--- src/rtl/keypad_pkg.sv ---
// Shared constants, FSM state encoding and key-count classification for the keypad scanner.
package keypad_pkg;
  localparam int KP_ROWS = 4;
  localparam int KP_COLS = 4;
  localparam int KP_KEYS = 16;

  typedef enum logic {DRIVE, EVAL} kp_state_e;
  typedef enum logic [1:0] {NONE, ONE, MULTI} kp_class_e;

  function automatic kp_class_e kp_popcnt_class(input logic [KP_KEYS-1:0] v);
    int n;
    n = 0;
    for (int i = 0; i < KP_KEYS; i++) n += int'(v[i]);
    if (n == 0) return NONE;
    if (n == 1) return ONE;
    return MULTI;
  endfunction
endpackage

--- src/rtl/sync_2ff.sv ---
// Two-flop synchronizer; resets to all ones so idle pulled-up inputs read as released.
module sync_2ff #(
  parameter int WIDTH = 4
) (
  input  logic             clk,
  input  logic             rst_n,
  input  logic [WIDTH-1:0] d,
  output logic [WIDTH-1:0] q
);
  logic [WIDTH-1:0] meta;

  always_ff @(posedge clk or negedge rst_n) begin
    if (!rst_n) begin
      meta <= '1;
      q    <= '1;
    end else begin
      meta <= d;
      q    <= meta;
    end
  end
endmodule

--- src/rtl/keypad_scanner.sv ---
// 4x4 matrix keypad scanner: column drive, frame capture, debounce and single-key acceptance.
module keypad_scanner
  import keypad_pkg::*;
#(
  parameter int SCAN_DIV = 8,
  parameter int DEBOUNCE = 3
) (
  input  logic                clk,
  input  logic                rst_n,
  input  logic [KP_ROWS-1:0]  row,
  output logic [KP_COLS-1:0]  col,
  output logic [KP_KEYS-1:0]  key_onehot,
  output logic                key_valid,
  output logic                key_held,
  output logic                multi_key
);
  localparam int DW = $clog2(SCAN_DIV);
  localparam int SW = $clog2(DEBOUNCE + 1);
  localparam logic [DW-1:0] DWELL_LAST = DW'(SCAN_DIV - 1);
  localparam logic [SW-1:0] DB_MAX     = SW'(DEBOUNCE);

  logic [KP_ROWS-1:0] row_s;
  kp_state_e          state;
  logic [DW-1:0]      dwell;
  logic [1:0]         cidx;
  logic [KP_KEYS-1:0] frame;
  logic [KP_KEYS-1:0] prev;
  logic [SW-1:0]      stable_cnt;

  logic               same;
  logic [SW-1:0]      cnt_next;
  logic               accept;
  kp_class_e          cls;

  sync_2ff #(.WIDTH(KP_ROWS)) u_sync (
    .clk   (clk),
    .rst_n (rst_n),
    .d     (row),
    .q     (row_s)
  );

  // In EVAL cidx is still 3, so column 3 stays driven for the extra cycle.
  assign col = ~(4'b0001 << cidx);

  // Acceptance fires only on the step into saturation, or on any new frame when DEBOUNCE is 1.
  always_comb begin
    same     = (frame == prev);
    cnt_next = SW'(1);
    if (same) cnt_next = (stable_cnt == DB_MAX) ? stable_cnt : stable_cnt + 1'b1;
    accept   = (cnt_next == DB_MAX) && !(same && (stable_cnt == DB_MAX));
    cls      = kp_popcnt_class(frame);
  end

  always_ff @(posedge clk or negedge rst_n) begin
    if (!rst_n) begin
      state      <= DRIVE;
      dwell      <= '0;
      cidx       <= '0;
      frame      <= '0;
      prev       <= '0;
      stable_cnt <= '0;
      key_onehot <= '0;
      key_valid  <= 1'b0;
      key_held   <= 1'b0;
      multi_key  <= 1'b0;
    end else begin
      key_valid <= 1'b0;
      case (state)
        DRIVE: begin
          if (dwell == DWELL_LAST) begin
            dwell <= '0;
            for (int r = 0; r < KP_ROWS; r++)
              frame[r*KP_COLS + int'(cidx)] <= ~row_s[r];
            if (cidx == 2'd3) state <= EVAL;
            else              cidx  <= cidx + 2'd1;
          end else begin
            dwell <= dwell + 1'b1;
          end
        end
        EVAL: begin
          state      <= DRIVE;
          cidx       <= '0;
          stable_cnt <= cnt_next;
          if (!same) prev <= frame;
          if (accept) begin
            case (cls)
              ONE: begin
                key_onehot <= frame;
                key_held   <= 1'b1;
                multi_key  <= 1'b0;
                key_valid  <= (frame != key_onehot);
              end
              MULTI: begin
                key_onehot <= '0;
                key_held   <= 1'b0;
                multi_key  <= 1'b1;
              end
              default: begin
                key_onehot <= '0;
                key_held   <= 1'b0;
                multi_key  <= 1'b0;
              end
            endcase
          end
        end
        default: state <= DRIVE;
      endcase
    end
  end
endmodule

--- config.mk ---
export PLATFORM = asap7
export DESIGN_NAME = keypad_scanner
export DESIGN_NICKNAME = d
export VERILOG_FILES = /design/src/rtl/keypad_pkg.sv /design/src/rtl/sync_2ff.sv /design/src/rtl/keypad_scanner.sv
export SDC_FILE = /design/constraint.sdc
export NUM_CORES = 1
export LEC_CHECK = 0
export ABC_AREA = 1
export BUFFER_PORTS_ARGS = -buffer_cell BUFx2_ASAP7_75t_R
export CAP_MARGIN = 15
export CORE_ASPECT_RATIO = 1.25
export CORE_UTILIZATION = 35
export CORNER = BC
export DETAILED_ROUTE_END_ITERATION = 8
export GPL_ROUTABILITY_DRIVEN = 0
export SLEW_MARGIN = 20
export SYNTH_ARGS = -nofsm -noshare
export SYNTH_HDL_FRONTEND = slang
export SYNTH_HIERARCHICAL = 1
export SYNTH_MINIMUM_KEEP_SIZE = 0
export SYNTH_SLANG_ARGS = --single-unit
--- constraint.sdc ---
# times in ps, capacitances in fF
create_clock -name clk -period 589 [get_ports clk]
set_input_delay 29.45 -clock clk [delete_from_list [all_inputs] [get_ports clk]]
set_output_delay 29.45 -clock clk [all_outputs]
set_load 5 [all_outputs]
== Yosys cells after proc, flatten, opt, wreduce, memory -nomap -nowiden ==
Cells that the tools add are included.

* $add $sub $neg: 21
* $lt $le $gt $ge: 8
* Equal/unequal tests: 11
* Shift-type cells: 1
* Muxes and demuxes: 34
* Bitwise logic cells: 7
* Reduce and logical (&&, ||, !) cells: 12

{| class="wikitable"
|+ Operators by type and width
! kind !! number
|-
| $bwmux 16 || 4
|-
| $logic_not 32->1 || 1
|-
| $add 15x1->16 || 1
|-
| $eq 16x1->1 const B || 1
|-
| $eq 16x16->1 || 1
|-
| $mux 16 || 1
|-
| $mux 2 || 8
|-
| $ne 16x16->1 || 1
|-
| $add 14x1->15 || 1
|-
| $add 13x1->14 || 1
|-
| $mux 1 || 14
|-
| $add 12x1->13 || 1
|-
| $add 11x1->12 || 1
|-
| $demux 1 s4 || 3
|-
| $add 10x1->11 || 1
|-
| $add 4x2->5 const A || 2
|-
| $add 9x1->10 || 1
|-
| $ge 5x1->1 const B || 2
|-
| $lt 5x5->1 const B || 2
|-
| $add 8x1->9 || 1
|-
| $add 7x1->8 || 1
|-
| $eq 2x2->1 const B || 4
|-
| $reduce_and 2->1 || 4
|-
| $add 6x1->7 || 1
|-
| other kinds (24) || 36
|}

* Register bits after elaboration: 67

== Depth between registers and ports, before layout ==
Gate-level depths: netlist of the first run.

* Word-level depth: 24
* Gate-level depth with buffers: 16
* Mapped depth without buffers: 15

== Hierarchy ==
The synthesis of the first run kept the hierarchy.

{| class="wikitable"
|+ By module, submodules not included
! module !! instances !! cells an instance !! area each (µm²)
|-
| keypad_scanner || 1 || 366 || 53.552
|-
| sync_2ff || 1 || 17 || 3.660
|}

== Worst setup path after synthesis of the first run ==
No wires, ideal clock.

* Kind: reg-to-reg
* Start: register frame[1]
* End: register key_onehot[1]
* Setup time: 15.4 ps
* Arrival: 445.5 ps
* Data required time: 573.6 ps
* Setup slack: 128.1 ps
* Stages on the path, launching flop included: 17
* Path buffers: 1
* Cell sequence: DFFASRHQNx1 INVx1 FAx1 FAx1 INVx1 FAx1 INVx1 FAx1 INVx1 FAx1 INVx1 AOI21x1 NOR2x1 AOI21x1 NAND3x2 BUFx12f OAI21x1

* Word-level cells in the longest chain between the ends: 22

{| class="wikitable"
|+ Ends and longest elaborated chain
! item !! RTL line !! RTL
|-
| start, declared || keypad_scanner.sv:26 || <nowiki>logic [KP_KEYS-1:0] frame;</nowiki>
|-
| start signal, assigned by index || keypad_scanner.sv:73 || <nowiki>frame[r*KP_COLS + int'(cidx)] <= ~row_s[r];</nowiki>
|-
| $add 1x1->2 || keypad_pkg.sv:13 || <nowiki>for (int i = 0; i < KP_KEYS; i++) n += int'(v[i]);</nowiki>
|-
| $add 2x1->3 || keypad_pkg.sv:13 ||
|-
| $add 3x1->4 || keypad_pkg.sv:13 ||
|-
| $add 4x1->5 || keypad_pkg.sv:13 ||
|-
| $add 5x1->6 || keypad_pkg.sv:13 ||
|-
| $add 6x1->7 || keypad_pkg.sv:13 ||
|-
| $add 7x1->8 || keypad_pkg.sv:13 ||
|-
| $add 8x1->9 || keypad_pkg.sv:13 ||
|-
| [5 not listed] || -- ||
|-
| $add 14x1->15 || keypad_pkg.sv:13 ||
|-
| $add 15x1->16 || keypad_pkg.sv:13 ||
|-
| $eq 16x1->1 || keypad_pkg.sv:15 || <nowiki>if (n == 1) return ONE;</nowiki>
|-
| $mux 1 (2 in series) || keypad_pkg.sv:15 ||
|-
| $mux 2 || keypad_pkg.sv:16 || <nowiki>return MULTI;</nowiki>
|-
| $mux 2 || keypad_pkg.sv:15 ||
|-
| $eq 2x1->1 || keypad_scanner.sv:86 || <nowiki>case (cls)</nowiki>
|-
| $mux 16 || keypad_scanner.sv:86 ||
|-
| end signal, assigned || keypad_scanner.sv:88 || <nowiki>key_onehot <= frame;</nowiki>
|-
| end, declared || keypad_scanner.sv:12 || <nowiki>output logic [KP_KEYS-1:0] key_onehot,</nowiki>
|}

Parallel ways exist; a longest one is shown, timed or not. The select of a mux whose other input is x is not followed.
A chain may end at the register's enable or synchronous reset.

== Worst setup path after layout of the first run ==
* Start: register frame[7]
* End: register key_onehot[15]

* Word-level cells in the longest chain between the ends: 16

{| class="wikitable"
|+ Ends and longest elaborated chain
! item !! RTL line
|-
| $add 7x1->8 || keypad_pkg.sv:13
|-
| $add 8x1->9 || keypad_pkg.sv:13
|-
| $add 9x1->10 || keypad_pkg.sv:13
|-
| $add 10x1->11 || keypad_pkg.sv:13
|-
| $add 11x1->12 || keypad_pkg.sv:13
|-
| $add 12x1->13 || keypad_pkg.sv:13
|-
| $add 13x1->14 || keypad_pkg.sv:13
|-
| $add 14x1->15 || keypad_pkg.sv:13
|-
| $add 15x1->16 || keypad_pkg.sv:13
|-
| $eq 16x1->1 || keypad_pkg.sv:15
|-
| $mux 1 (2 in series) || keypad_pkg.sv:15
|-
| $mux 2 || keypad_pkg.sv:16
|-
| $mux 2 || keypad_pkg.sv:15
|-
| $eq 2x1->1 || keypad_scanner.sv:86
|-
| $mux 16 || keypad_scanner.sv:86
|}

Parallel ways exist; a longest one is shown, timed or not. The select of a mux whose other input is x is not followed.

==> summary.md, run 1 <==
| Metric | Value |
|---|---|
| Synth unique cells | `37` |
| Via Count | `3323` |
| Mapped Avg Cell Area | `between 0.1 and 0.15 sq um` |
| Final setup viols | `0` |
| M2 wire length | `379 microns` |
| # port buffers | `28` |
| Crit path max fanout | `17` |
| Final min period | `507 ps` |
| Drt initial violations | `96` |
| First-pass GRT wire length | `1.60 mm` |
| Required time worst endpoint | `622 ps` |
| Hold path start | `row[1]` |
| Register-to-Register Path Depth | `15` |
| Total track usage | `5.81%` |
| Clk buf depth | `2` |
| Post-synthesis sequential area ratio | `~44%` |
| Total iterations of the first detailed-routing run | `3` |
| P_leak | `32.5 nW` |
| CP startpoint kind | `register` |
| Share of post-route cells with drive strength above 1 | `a little over a quarter` |
| CTS clk-pin slew, worst paths | `between 15 and 20 ps` |
| Crit path arrival time | `540 ps` |
| Chip height | `16.3 microns` |
| Num rows | `52` |
| Post-synthesis instance area | `57.2 sq um` |
| Die ar. | `219 sq um` |
| DRC | `0` |
| Pwr Total | `about 0.0004 W` |
| Worst r2r src | `frame[7]` |
| Initial Utilization | `35.8%` |
| Least-Margin Pin Slew | `100 ps` |
| Clock net sink count | `67` |
| Number of synthesized register bits | `67` |
| Die width | `13.4 microns` |
| Max-cap violation count | `0` |
| DP HPWL | `708 microns` |
| Sum of negative setup slack | `0 ps` |
| Ys Warns | `33` |
| Skew-Pair Late Insertion Delay | `47 ps` |
| WL/cell | `1.66 microns` |
| Synth-to-Final Area Change | `15.4%` |
| Unrepaired setup endpoints after global routing | `no` |
| Hold depth | `3` |
| M3 Wirelength | `522 microns` |
| Antenna-violating nets left | `0` |
| Critical Path Start | `frame[7]` |
| Antenna diode count | `0` |
| Num CTS Buffers | `9` |
| Root buffer cell | `BUFx4` |
| Max Used Layer | `M5` |
| Via/cell ratio | `5.66` |
| Slew margin rel. | `68.6%` |
| Largest net degree at the start of global routing | `68` |
| WS Path Type | `reg2reg` |
| Post-CTS sizing | `0` |
| Syn Inst Count | `383` |
| Peak VDD IR | `1440 uV` |
| Skew final | `3.22 ps` |
| WL M4 | `45 microns` |
| Vias in the first global route | `3185` |
| CTS tree | `built` |
| Fmax | `1.97 GHz` |
| GRT overflow | `0` |
| Layout Utilization | `41.3%` |
| Final Hold Fails | `0` |
| Status | `finished, final reports clean` |
| Final #Nets | `494` |
| Io pins | `29` |
| Wirelength, routed | `972 microns` |
| PwrDens | `6050 mW/mm^2` |
| Setup Fix Bufs, Post-CTS | `0` |
| Total core area | `160 sq um` |
| Critical path endpoint category | `register` |
| Hold crit path type | `in2reg` |
| Fin crit share | `86.1%` |
| Htree depth | `3` |
| Slew Viols, Final | `0` |
[cells by family after synthesis]
logic type                 count (synthesis)  share of synthesized area (%)
adders and majority gates                 12                           4.03
other                                      2                          0.153
xor gates and xnor gates                  37                           10.4
and+or+nand+nor                           98                           16.9
AOI/OAI and AO/OA                         77                           14.3
DFF                                       67                           44.4
buffers and inverters                     90                           9.68
[area by class of cell]
type	count	area (sq um)
Fill cell	804	93.9
Multi-Input combinational cell	224	26.2
Sequential cell	67	25.4
Inverter	70	3.37
Timing Repair Buffer	39	3.34
Tap cell	104	3.03
Tie cell	67	2.93
Clock buffer	11	1.39
Clock inverter	5	0.408
[registers in the layout (all words and copies together) (netlist names)]
name and cells:
dwell 3, state 1, u_sync/q 4, frame 16, multi_key 1, u_sync/meta 4
cidx 2, key_held 1, key_onehot 16, stable_cnt 2, key_valid 1, prev 16
[per-layer routing]
| metal | global-route usage, % | up-vias |
|---|---|---|
| M7 | 0 | - |
| M4 | 1.52 | 26 |
| M6 | 0 | 0 |
| M3 | 12.3 | 109 |
| M1 | - | 1262 |
| M5 | 1.78 | 0 |
| M2 | 12.7 | 1926 |
[cells in the mapped netlist]
| cell type | count | area, sq um |
|---|---|---|
| FAx1 | 10 | 2.04 |
| AND2x2 | 4 | 0.350 |
| AND2x4 | 1 | 0.146 |
| OR4x1 | 2 | 0.204 |
| XOR2x1 | 3 | 0.525 |
| XNOR2x2 | 14 | 2.25 |
| AO21x1 | 23 | 2.01 |
| OR5x1 | 2 | 0.233 |
| OAI21x1 | 31 | 3.62 |
| INVx2 | 2 | 0.117 |
| OA21x2 | 11 | 1.12 |
| AOI22x1 | 1 | 0.146 |
| NOR2x2 | 2 | 0.292 |
| DFFASRHQNx1 | 67 | 25.4 |
| OR3x1 | 1 | 0.0875 |
| TIEHIx1 | 2 | 0.0875 |
| NAND3x1 | 1 | 0.160 |
| BUFx3 | 8 | 0.700 |
| AOI21x1 | 8 | 0.933 |
| XOR2x2 | 20 | 3.21 |
| NOR2x1 | 27 | 2.36 |
| BUFx12f | 1 | 0.262 |
| INVx4 | 1 | 0.0875 |
| INVx1 | 59 | 2.58 |
| BUFx6f | 5 | 0.729 |
| NOR3x2 | 1 | 0.292 |
| BUFx4f | 1 | 0.117 |
| BUFx2 | 5 | 0.365 |
| NAND3x2 | 1 | 0.292 |
| OA211x2 | 2 | 0.233 |
| OA22x2 | 1 | 0.146 |
| NAND2x2 | 4 | 0.583 |
| MAJx2 | 2 | 0.262 |
| AND3x1 | 5 | 0.437 |
| NAND2x1 | 45 | 3.94 |
| INVx3 | 8 | 0.583 |
| NOR3x1 | 2 | 0.321 |
[path summary, 6_finish.rpt]
| kind | end | slack, ps |
|---|---|---|
| hold / removal | u_sync/meta[1] | 3 |
| hold reg to reg | u_sync/q[2] | 33 |
| setup reg to reg | key_onehot[15] | 82 |
| min in group asynchronous | prev[1] | 3 |
| setup / recovery | key_onehot[15] | 82 |
| max in group asynchronous | prev[15] | 508 |
[per-stage QoR]
stage               instances  worst slack (ps)  area [sq um]  hold WS, ps
floorplan                 448               128          60.1         3.66
global placement          560              87.2          63.0         30.5
detailed placement        560              84.7          63.0         30.6
CTS                       584              80.6          65.3         2.30
global route              587              52.6          66.0         1.14
finish                    587              81.7          66.0         2.78
[placed cells by master (no fill, tap or decap), drive strengths merged, types with 3 or more instances in the layout]
cell | netlist | layout
NOR2 | 29 | 29
NAND2 | 49 | 49
OAI21 | 31 | 31
XNOR2 | 14 | 14
AOI21 | 8 | 8
XOR2 | 23 | 23
NOR3 | 3 | 3
AND2 | 5 | 5
FA | 10 | 10
TIEHI | 2 | 67
BUF | 20 | 50
AND3 | 5 | 5
OA21 | 11 | 11
INV | 70 | 75
DFFASRHQN | 67 | 67
AO21 | 23 | 23
[critical path: stages, from the launching register on]
cell and delay, ps:
DFFASRHQNx1 68, FAx1 73, INVx1 13, FAx1 18, INVx1 18, FAx1 58
INVx1 16, FAx1 62, INVx1 20, FAx1 27, INVx1 13, AOI21x1 14
NOR2x1 12, AOI21x1 22, NAND3x2 34, OAI21x1 17
[power by group]
group	total, W	switching (W)	internal [W]
clock	0.000131	0.0000664	0.0000642
sequential	0.000133	0.00000887	0.000124
combinational	0.000136	0.0000801	0.0000556
total	0.000399	0.000155	0.000244
[what timing repair did]
action,in CTS,in global routing
endpoints found under the hold margin,4,19
setup endpoints to repair,0,0
hold buffers,8,1
Note: power is estimated with default switching activity, not from simulation.
==> run 2: changes to the inputs <==
--- a/config.mk
+++ b/config.mk
@@ -13,6 +13,7 @@
 export CORNER = BC
 export DETAILED_ROUTE_END_ITERATION = 8
 export GPL_ROUTABILITY_DRIVEN = 0
+export REMOVE_ABC_BUFFERS = 1
 export SLEW_MARGIN = 20
 export SYNTH_ARGS = -nofsm -noshare
 export SYNTH_HDL_FRONTEND = slang
==> run 2 against run 1 <==
Setup slack improved by 1.5 ps. Hold slack improved by 0.68 ps. Clock power increased by 11%. Largest cell class unchanged. Highest routed layer unchanged.
==> summary.md, run 2 (synthesized netlist as in run 1, its figures left out) <==
| Metric | Value |
|---|---|
| CTS clk-pin slew, worst paths | `17 ps (about the same)` |
| Worst path slowest cell | `FAx1` |
| Share of post-route cells with drive strength above 1 | `26.3% (-0.46 points)` |
| Antenna-violating nets left | `0 (unchanged)` |
| M2 wire length | `365 microns (-3.7%)` |
| Die ar. | `219 sq um (unchanged)` |
| Setup Fix Bufs, Post-CTS | `0 (unchanged)` |
| Pre-CTS setup slack | `85.0 ps (+0.256 ps)` |
| Max-cap violation count | `0 (unchanged)` |
| Total iterations of the first detailed-routing run | `2 (-1)` |
| Top Registers | `frame x16, key_onehot x16, prev x16` |
| Die width | `13.4 microns (unchanged)` |
| First-pass GRT wire length | `1.58 mm (-1.0%)` |
| Slew Viols, Final | `0 (unchanged)` |
| PwrDens | `6310 mW/mm^2 (+4.4%)` |
| Flop pwr share | `32.2% (-1.1 points)` |
| WS Path Type | `reg2reg` |
| Total track usage | `5.73% (-0.079 points)` |
| Final #Nets | `491 (-0.61%)` |
| Vias in the first global route | `3194 (+0.28%)` |
| Num CTS Buffers | `9 (unchanged)` |
| Skew-Pair Late Insertion Delay | `47 ps (about the same)` |
| Fillers | `818 (+1.7%)` |
| Root buffer cell | `BUFx4` |
| WL/cell | `1.63 microns (-1.6%)` |
| GRT overflow | `0 (unchanged)` |
| Sum of negative setup slack | `0 ps (unchanged)` |
| Peak VDD IR | `1390 uV (-3.3%)` |
| Least-Margin Pin Slew | `236 ps (+135 ps)` |
| Wirelength, routed | `952 microns (-2.1%)` |
| Crit path arrival time | `538 ps (about the same)` |
| Fin crit share | `85.9% (-0.26 points)` |
| Via Count | `3283 (-1.2%)` |
| Via/cell ratio | `5.62 (-0.70%)` |
| Status | `finished, final reports clean` |
| M3 Wirelength | `514 microns (-1.5%)` |
| Synth-to-Final Area Change | `14.6%` |
| Net Sw Frac | `37.0% (-1.9 points)` |
| CP bufs+invs | `5 (unchanged)` |
| CTS tree | `built` |
| P_int | `0.000261 W (+6.8%)` |
| Hold crit path type | `in2reg` |
| Final setup viols | `0 (unchanged)` |
| Initial Utilization | `35.8% (unchanged)` |
| Most frequent cells in the layout | `67 x DFFASRHQNx1, 67 x TIEHIx1, 59 x INVx1, 45 x NAND2x1, 37 x BUFx2` |
| DRC | `0 (unchanged)` |
| CP peak stage delay | `73 ps (about the same)` |
| Clk buf depth | `2 (unchanged)` |
| Crit path cell chain | `FAx1, INVx1, FAx1, INVx1, FAx1, INVx1, FAx1, INVx1, FAx1, INVx1, AOI21x1, NOR2x1, AOI21x1, NAND3x2, OAI21x1` |
| Antenna diode count | `0 (unchanged)` |
| Crit path max fanout | `17 (unchanged)` |
| CP startpoint kind | `register` |
| Final WS setup | `83.2 ps (+1.54 ps)` |
| DP HPWL | `709 microns (+0.14%)` |
| Combinational share of power | `32.5% (-1.5 points)` |
| Largest net degree at the start of global routing | `68 (unchanged)` |
| Final Hold Fails | `0 (unchanged)` |
| Fmax | `1.98 GHz (+0.30%)` |
| P_leak | `32.1 nW (-1.4%)` |
| P_sw | `0.000153 W (-1.4%)` |
| # port buffers | `28 (unchanged)` |
| Htree depth | `3 (unchanged)` |
| Post-CTS sizing | `0 (unchanged)` |
| Clock net sink count | `67 (unchanged)` |
| CTS Hold Buffers Added | `8 (unchanged)` |
| Critical path endpoint category | `register` |
| Final min period | `506 ps (-1.54 ps)` |
| Clock share of power | `35.2% (+2.5 points)` |
| WL M4 | `48 microns (+6.7%)` |
| Chip height | `16.3 microns (unchanged)` |
| Slew margin rel. | `26.4% (-42 points)` |
| Drt initial violations | `81 (-16%)` |
| Num rows | `52 (unchanged)` |
| Largest delay share family, worst path | `adder cells` |
| Io pins | `29 (unchanged)` |
| Required time worst endpoint | `622 ps (about the same)` |
| Unrepaired setup endpoints after global routing | `no` |
| Skew final | `2.92 ps (-0.300 ps)` |
| Total core area | `160 sq um (unchanged)` |
==> run 2: cell count changes in the layout (fill, tap and decap cells not counted) <==
cell | before | now
BUFx12 | 2 | 3
BUFx16f | 2 | 0
BUFx8 | 0 | 1
INVx3 | 11 | 9
INVx5 | 1 | 0
==> run 2: power groups by stage <==
stage          combinational, W  clock, W  sequential (W)
2_1_floorplan          0.000122         0        0.000135
3_3_place_gp           0.000132         0        0.000137
3_5_place_dp           0.000134         0        0.000137
4_1_cts                0.000135  0.000147        0.000134
5_1_grt                0.000142  0.000152        0.000134
6_report               0.000135  0.000146        0.000133
==> run 2: tightest hold or removal path: cells and delay by family <==
| kind | cells | cell delay [ps] |
|---|---|---|
| buffers and inverters | 3 | 34 |
==> run 2: worst paths after layout <==
kind	depth (start not counted)	slack [ps]	start	endpoint
max reg2reg	15	83	frame[7]	key_onehot[2]
max	15	83	frame[7]	key_onehot[2]
min	3	3	row[3]	u_sync/meta[3]
min reg2reg	1	35	u_sync/meta[2]	u_sync/q[2]
max in group asynchronous	1	471	rst_n	u_sync/q[3]
min in group asynchronous	1	29	rst_n	dwell[1]
==> run 2: cell type report <==
cell class | count | area (sq um) | share of cell area [%]
tie | 67 | 2.93 | 4.47
tap | 104 | 3.03 | 4.63
inverter | 70 | 3.37 | 5.14
sequential | 67 | 25.4 | 38.7
clock inverter | 2 | 0.160 | 0.245
clock buffer | 14 | 1.87 | 2.85
multi-input combinational | 224 | 26.2 | 39.9
timing repair buffer | 36 | 2.62 | 4.00
==> run 2: through the flow <==
stage,utilization (%),hold WS [ps],total power [W],instance area [sq um],instances
final,41.0,3.46,0.000414,65.6,584
after global placement,39.4,30.5,0.000269,63.0,560
after global routing,41.0,0.794,0.000428,65.6,584
after CTS,41.0,2.29,0.000416,65.6,584
after detailed placement,39.4,30.6,0.000271,63.0,560
after floorplan,-,3.66,0.000257,57.9,428
==> run 2: layer usage <==
metal | vias up | share of wire (%) | global-route usage [%]
M7 | - | 0 | 0
M3 | 106 | 54 | 11.9
M1 | 1254 | - | -
M6 | 0 | 0 | 0
M4 | 26 | 5.0 | 1.70
M5 | 0 | 2.5 | 1.76
M2 | 1897 | 38 | 12.6
